**src/rtl/clamp_pad_pkg.sv**
```systemverilog
// ============================================================================
// Module  : clamp_pad_pkg
// Brief   : Shared FSM state type and line-geometry helpers for the
//           edge-clamp padding stream stage.
// Rev     : 1.0  initial release
// ============================================================================
`default_nettype none

package clamp_pad_pkg;

    typedef enum logic [1:0] {
        ST_LEFT  = 2'd0,
        ST_BODY  = 2'd1,
        ST_RIGHT = 2'd2
    } state_t;

    // Padded line length in beats.
    function automatic int line_len(input int pad_l, input int img_w, input int pad_r);
        return pad_l + img_w + pad_r;
    endfunction

    function automatic int cnt_w(input int l);
        return $clog2(l + 1);
    endfunction

endpackage : clamp_pad_pkg

`default_nettype wire

```
**src/rtl/clamp_pad_out_slice.sv**
```systemverilog
// ============================================================================
// Module  : clamp_pad_out_slice
// Brief   : Registered data/valid/sol/eol output stage with its load enable.
// Rev     : 1.0  initial release
// ============================================================================
`default_nettype none

module clamp_pad_out_slice #(
    parameter int WIDTH = 16
) (
    input  logic             clk,
    input  logic             reset,
    input  logic             i_emit,
    input  logic [WIDTH-1:0] i_data,
    input  logic             i_sol,
    input  logic             i_eol,
    input  logic             i_ready,
    output logic             o_ld,
    output logic [WIDTH-1:0] o_data,
    output logic             o_valid,
    output logic             o_sol,
    output logic             o_eol
);

    assign o_ld = !o_valid || i_ready;

    always_ff @(posedge clk or posedge reset) begin
        if (reset) begin
            o_valid <= 1'b0;
            o_data  <= '0;
            o_sol   <= 1'b0;
            o_eol   <= 1'b0;
        end else if (o_ld) begin
            o_valid <= i_emit;
            o_data  <= i_data;
            o_sol   <= i_emit && i_sol;
            o_eol   <= i_emit && i_eol;
        end
    end

endmodule : clamp_pad_out_slice

`default_nettype wire

```
**src/rtl/clamp_pad_stream.sv**
```systemverilog
// ============================================================================
// Module  : clamp_pad_stream
// Brief   : Extends each IMG_W-pixel line with PAD_L/PAD_R edge-replicated
//           beats. Define CLAMP_PAD_ZERO_FILL_EN to emit zero pads instead.
// Rev     : 1.0  initial release
// ============================================================================
`default_nettype none

module clamp_pad_stream
    import clamp_pad_pkg::*;
#(
    parameter int WIDTH = 16,
    parameter int IMG_W = 64,
    parameter int PAD_L = 1,
    parameter int PAD_R = 2
) (
    input  logic             clk,
    input  logic             reset,
    input  logic [WIDTH-1:0] in_data,
    input  logic             in_valid,
    output logic             in_ready,
    output logic [WIDTH-1:0] out_data,
    output logic             out_valid,
    input  logic             out_ready,
    output logic             out_sol,
    output logic             out_eol
);

    localparam int c_L  = line_len(PAD_L, IMG_W, PAD_R);
    localparam int c_CW = cnt_w(c_L);

    localparam logic [c_CW-1:0] c_LEFT_END = c_CW'((PAD_L > 0) ? PAD_L - 1 : 0);
    localparam logic [c_CW-1:0] c_BODY_END = c_CW'(PAD_L + IMG_W - 1);
    localparam logic [c_CW-1:0] c_LINE_END = c_CW'(c_L - 1);
    localparam logic [c_CW-1:0] c_ONE      = c_CW'(1);

    // With no left padding a line starts directly in BODY.
    localparam state_t c_LINE_START = (PAD_L > 0) ? ST_LEFT : ST_BODY;
    localparam state_t c_AFTER_BODY = (PAD_R > 0) ? ST_RIGHT : c_LINE_START;

    state_t            r_state;
    logic [c_CW-1:0]   r_col_cnt;
    logic              w_ld;
    logic              w_emit;
    logic [WIDTH-1:0]  w_emit_data;
    logic [WIDTH-1:0]  w_left_data;
    logic [WIDTH-1:0]  w_right_data;
    logic              w_sol;
    logic              w_eol;

`ifdef CLAMP_PAD_ZERO_FILL_EN
    assign w_left_data  = '0;
    assign w_right_data = '0;
`else
    logic [WIDTH-1:0]  r_last_pix;

    always_ff @(posedge clk or posedge reset) begin
        if (reset) begin
            r_last_pix <= '0;
        end else if (w_emit && (r_state == ST_BODY)) begin
            r_last_pix <= in_data;
        end
    end

    assign w_left_data  = in_data;
    assign w_right_data = r_last_pix;
`endif

    assign w_sol = (r_col_cnt == '0);
    assign w_eol = (r_col_cnt == c_LINE_END);

    // LEFT peeks at the pending pixel without consuming it; RIGHT needs no input.
    always_comb begin
        in_ready    = 1'b0;
        w_emit      = 1'b0;
        w_emit_data = in_data;
        case (r_state)
            ST_LEFT: begin
                w_emit      = in_valid && w_ld;
                w_emit_data = w_left_data;
            end
            ST_BODY: begin
                in_ready    = w_ld && !reset;
                w_emit      = in_valid && w_ld && !reset;
                w_emit_data = in_data;
            end
            ST_RIGHT: begin
                w_emit      = w_ld;
                w_emit_data = w_right_data;
            end
            default: begin
                w_emit = 1'b0;
            end
        endcase
    end

    always_ff @(posedge clk or posedge reset) begin
        if (reset) begin
            r_state   <= c_LINE_START;
            r_col_cnt <= '0;
        end else if (w_emit) begin
            r_col_cnt <= (r_col_cnt == c_LINE_END) ? '0 : r_col_cnt + c_ONE;
            case (r_state)
                ST_LEFT:  if (r_col_cnt == c_LEFT_END) r_state <= ST_BODY;
                ST_BODY:  if (r_col_cnt == c_BODY_END) r_state <= c_AFTER_BODY;
                ST_RIGHT: if (r_col_cnt == c_LINE_END) r_state <= c_LINE_START;
                default:  r_state <= c_LINE_START;
            endcase
        end
    end

    clamp_pad_out_slice #(
        .WIDTH (WIDTH)
    ) u_out_slice (
        .clk     (clk),
        .reset   (reset),
        .i_emit  (w_emit),
        .i_data  (w_emit_data),
        .i_sol   (w_sol),
        .i_eol   (w_eol),
        .i_ready (out_ready),
        .o_ld    (w_ld),
        .o_data  (out_data),
        .o_valid (out_valid),
        .o_sol   (out_sol),
        .o_eol   (out_eol)
    );

endmodule : clamp_pad_stream

`default_nettype wire

```
**config.mk**
```make
export PLATFORM = ihp-sg13g2
export DESIGN_NAME = clamp_pad_stream
export DESIGN_NICKNAME = d
export VERILOG_FILES = /design/src/rtl/clamp_pad_pkg.sv /design/src/rtl/clamp_pad_out_slice.sv /design/src/rtl/clamp_pad_stream.sv
export SDC_FILE = /design/constraint.sdc
export NUM_CORES = 1
export LEC_CHECK = 0
export ABC_AREA = 1
export CAP_MARGIN = 20
export CORE_MARGIN = 18
export CORE_UTILIZATION = 55
export DETAILED_ROUTE_END_ITERATION = 10
export DONT_BUFFER_PORTS = 1
export GPL_TIMING_DRIVEN = 0
export PLACE_DENSITY_LB_ADDON = 0.08
export SLEW_MARGIN = 10
export SYNTH_ARGS = -nofsm -noshare
export SYNTH_HDL_FRONTEND = slang
export SYNTH_SLANG_ARGS = --single-unit
```
**constraint.sdc**
```tcl
create_clock -name clk -period 2.2 [get_ports clk]
set_clock_uncertainty 0.05 [all_clocks]
set_input_delay 0.33 -clock clk [delete_from_list [all_inputs] [get_ports clk]]
set_output_delay 0.33 -clock clk [all_outputs]
set_load 0.02 [all_outputs]
```
* Yosys cells after proc, flatten, opt, wreduce, memory -nomap -nowiden
Index checks and enable logic that the tools add are counted.
** Cells by class
- $add $sub $neg :: 1
- Mux-type cells :: 8
- Eq/ne operators :: 7
- Reduce and logical (&&, ||, !) cells :: 12
** Operators with widths (number)
- 2-to-1 mux 16 bit :: 1
- == test 7 bit, second input constant :: 2
- adder 7 x 1 -> 7 bit, second input constant :: 1
- zero test 7 bit :: 1
- 2-to-1 mux 7 bit :: 1
- logical AND 1 bit :: 6
- 2-to-1 mux 2 bit :: 3
- inequality test 2 x 1 -> 1 bit, second input constant :: 3
- one-hot mux 2 bit (3 select lines) :: 1
- AND reduction 4 bit :: 1
- one-hot mux 1 bit (3 select lines) :: 1
- == test 2 x 1 -> 1 bit, second input constant :: 1
- == test 2 bit, second input constant :: 1
- zero test 1 bit :: 2
- zero test 2 bit :: 1
- logical OR 1 bit :: 1
- 2-to-1 mux 1 bit :: 1
** Word-level totals
- Bits in registers :: 44
- Word-level logic and storage cells :: 35
- Output and inout bits :: 20
- Input bits :: 20

* Depth between registers and ports, before layout
- Word-level depth :: 6
- Mapped depth :: 10

* Modules after synthesis
Synthesis repeated with hierarchy kept, for this count alone.
** Unflattened totals
- Cells, all modules :: 269
- Area total of the unflattened synthesis :: 4182.2 sq um
** By module, submodules not included
- clamp_pad_stream :: times used 1, area each 2485.7 sq um, cells an instance 183
- clamp_pad_out_slice :: times used 1, area each 1696.5 sq um, cells an instance 86

* Worst setup path after synthesis
Ideal clock, no wire load.
- Kind :: input port to flip-flop
- Start :: in out_ready
- End :: reg r_last_pix[0]
- Required time :: 2.028 ns
- Stages on the path :: 7
- Arrival time :: 0.954 ns
- Setup slack :: 1.074 ns
- Library setup time :: 0.122 ns
- Cells stage by stage :: nor2_2 -> buf_4 -> nor2_2 -> nand3_1 -> buf_4 -> buf_4 -> mux2_1
** Between the ends
- Word-level cells in the longest chain between the ends :: 5
** RTL lines
- start: declaration :: line clamp_pad_stream.sv:24 : input logic out_ready,
- logical OR 1 bit (*) :: line clamp_pad_out_slice.sv:25 : assign o_ld = !o_valid || i_ready;
- logical AND 1 bit :: line clamp_pad_stream.sv:79, clamp_pad_stream.sv:84
- logical AND 1 bit :: line clamp_pad_stream.sv:84 : w_emit = in_valid && w_ld && !reset;
- one-hot mux 1 bit (3 select lines) (*) :: line clamp_pad_stream.sv:77 : case (r_state)
- logical AND 1 bit (*) :: line clamp_pad_stream.sv:60 : end else if (w_emit && (r_state == ST_BODY)) begin
- end signal: assignment :: line clamp_pad_stream.sv:61 : r_last_pix <= in_data;
- end: declaration :: line clamp_pad_stream.sv:55 : logic [WIDTH-1:0] r_last_pix;
Mark *: on every way between the ends. The rest lies on a longest branch, timed or not.
A chain may end at the register's enable or synchronous reset.

* Worst setup path in the final report
- Start :: reg u_out_slice.o_valid
- End :: reg r_last_pix[1]
** Between the ends
- Word-level cells in the longest chain between the ends :: 6
** RTL lines
- start: declaration :: line clamp_pad_out_slice.sv:20 : output logic o_valid,
- start signal: assignment :: line clamp_pad_out_slice.sv:34 : o_valid <= i_emit;
- zero test 1 bit (*) :: line clamp_pad_out_slice.sv:25
- logical OR 1 bit (*) :: line clamp_pad_out_slice.sv:25
- logical AND 1 bit :: line clamp_pad_stream.sv:79, clamp_pad_stream.sv:84
- logical AND 1 bit :: line clamp_pad_stream.sv:84
- one-hot mux 1 bit (3 select lines) (*) :: line clamp_pad_stream.sv:77
- logical AND 1 bit (*) :: line clamp_pad_stream.sv:60
Marked as above.

==> impl_results.md <==
- F_max: slightly above 600 MHz
- Max-fanout violation count: 0
- CTS root buffer: buf_4
- Critical Path RT: roughly 2.3 ns
- I/O pin cnt: 40
- RSZ-0062 raised after global routing: false
- Worst hold path type: in -> reg
- Worst-skew pair later-pin latency: between 0.2 and 0.25 ns
- CP endpoint kind: register
- H-Tree Depth: 3
- Total number of vias: roughly 1500
- Port bufs: 0
- Total track usage: 6.94%
- Area occupied by multi-input gates: ~1300 um2
- Hold buffer count at cts: 0
- N_diodes: 0
- Synthesized instance count: around 220
- Final hold slack: roughly 0.16 ns
- Area contributors post-synth: dfrbpq_1, nand2_1, mux2_1
- R2r endpoint: r_last_pix[1]
- Number of cells on the worst reg-to-reg path: 10
- Netlist Area Pre-Place: approximately 3700 um2
- Most frequent CP cell: buf_4
- Antenna Nets Post-Route: 0
- Clock tree buffer depth: 2
- CTS resizes: 0
- Cell area after layout: 3990 um2
- Initial antenna violation count: 0
- Die width: between 100 and 150 um
- Crit path DAT: ~1.7 ns
- Layout Nets: 262
- Synth unique cells: 21
- Slew HR: 90.1%
- Max-slew violation count: 0
- Register area: around 2200 um2
- First-pass GRT wire length: ~11000 um
- Main synth FF type: dfrbpq_1
- CTS tree: done
- Final HPWL DP: around 5200 um
- DRT iter0 DRCs: about 120
- CP startpoint kind: register
- Post-synth top cells: dfrbpq_1, nand2_1, inv_1, a21oi_1
- R2R Setup Slk: about 0.57 ns
- Worst slew pin tran: around 0.25 ns
- Die area: 14000 um2
- Row count: 21
- Synth area leader: dfrbpq_1
- Worst-path clk slew: approximately 0.040 ns
- Avg Inst Size Synth: 17.3 um2
- Yosys reg bits: 44
- First drt pass iteration count: 4
- Die height: 118 um
- Final Cycle Share: ~74%
- Final hold violations: 0
- Congestion Overflow GR: 0
- Peak supply drop: between 3 and 4 mV
- Drt drc: 0
- P&R area growth vs syn: 7.22%
- Vias in the first global route: approximately 1600
- Worst Path Max Fanout: 8
- Well Taps: 0
- Final std cells w/o fill: around 240
- Hold path depth: 2
- CP peak stage delay: about 0.25 ns
- Synthesis Warnings: 1
- Worst Hold Path EP: u_out_slice.o_data[8]
- Clock Sinks: 44
- Leak: between 0.15 and 0.2 uW
- CP max stage cell: dfrbpq_1
- CTS buffer count: 9
- Wire length per cell: 27.8 um
- Share of the synthesized area in the top cell type: around 58%
- Via-per-instance ratio: roughly 6.3
- Final Setup Violations: 0
- Post-DP Area: 3840 um2
- Post-synthesis sequential area ratio: 57.9%
- RePlAce Congestion: roughly 0.49
- Core ar.: about 6500 um2
- Layout fillers: between 300 and 400
- Max-cap check violation count: 0
- Syn Nets: 235
- Dpl cells: approximately 230
- Tmin final: between 1.5 and 2 ns
- Worst-path cell chain: inv_1 > nor2_2 > buf_4 > buf_1 > nor2_2 > nand3_1 > buf_4 > buf_4 > buf_1 > mux2_1
- Start point of the worst min-delay path: in_data[8]
- Worst R2R Start: u_out_slice.o_valid
- Starting Density: between 50% and 60%
- DRT Wirelength: between 6000 and 7000 um
- Final TNS setup: 0 ns
- Layout cell share with drive strength beyond 1: 7.38%
- Largest net degree at the start of global routing: 9
- Status: finished, final reports clean
- Post-CTS setup buffer count: 0
- WS Path Type: reg -> reg
- Power per standard cell area: approximately 600 nW/um2
- Most frequent cell after synthesis: dfrbpq_1
-- report_power, final --
part           switching, uW  total [uW]  internal (uW)
combinational            202         380            179
clock                    177         332            156
sequential               162        1620           1450
-- cell usage in the layout (no fill, tap or decap) --
cell      instances
a21oi_1          17
a22oi_1          16
and2_1            1
buf_1            21
buf_4            12
buf_8             1
dfrbpq_1         44
inv_1            33
inv_2             1
mux2_1           16
nand2_1          42
nand2_2           1
nand2b_1          2
nand3_1           6
nor2_1           15
nor2_2            3
nor2b_1           1
nor3_1            1
o21ai_1           6
or2_1             1
xnor2_1           4
-- stage by stage --
step	utilization [%]	setup WS, ns	power, uW
final	61.6	0.572	2330
after global routing	61.6	0.470	2430
after CTS	61.6	0.552	2340
after detailed placement	59.2	0.556	2010
after global placement	57.5	0.598	1960
after floorplan	-	0.844	1880
-- how the worst max path moves through the flow --
stage | startpoint | to | slack, ns | cells after the start
3_3_place_gp | reset | r_last_pix[11] | 0.60 | 1
4_1_cts | u_out_slice.o_valid | r_last_pix[3] | 0.55 | 10
6_report | u_out_slice.o_valid | r_last_pix[1] | 0.57 | 10
3_5_place_dp | out_ready | r_last_pix[3] | 0.56 | 9
5_1_grt | u_out_slice.o_valid | r_last_pix[1] | 0.47 | 10
2_1_floorplan | reset | r_col_cnt[0] | 0.84 | 1
-- area by class of cell --
type,count,area share [%]
flip-flops and latches,44,54.0
clock buffers,9,3.27
repair buffers,16,2.91
inverters,30,4.14
clock inverters,4,0.546
multi-input cells,132,32.5
plain buffers,9,2.59
-- sequential cells by signal, summed over array words and instances (netlist names) --
name                 flops
u_out_slice.o_data      16
u_out_slice.o_eol        1
u_out_slice.o_sol        1
r_col_cnt                7
r_state                  2
r_last_pix              16
u_out_slice.o_valid      1
-- worst max-delay path: cells and delay by family, from the launching register on --
kind	cells	cell delay [ns]
AND/OR/NAND/NOR	3	0.18
multiplexers	1	0.22
flip-flops	1	0.25
buffers and inverters	6	0.80
-- cells by family (layout without fill, tap and decap cells) --
| group | count (synthesis) | count (layout) | share of synthesized area, % |
|---|---|---|---|
| mux | 16 | 16 | 7.80 |
| simple gates | 73 | 73 | 15.2 |
| buf+inv | 39 | 68 | 7.22 |
| xor+xnor | 4 | 4 | 1.56 |
| flops | 44 | 44 | 57.9 |
| compound gates | 39 | 39 | 10.3 |
-- routing by layer --
layer | GRT usage, % | routed length [um] | vias to the layer above
Metal3 | 10.1 | 2830 | 41
Metal2 | 18.8 | 3740 | 714
Metal4 | 0 | 220 | 0
Metal5 | 0 | 0 | -
Metal1 | - | - | 792
No activity file was read; power rests on OpenSTA's default activity.
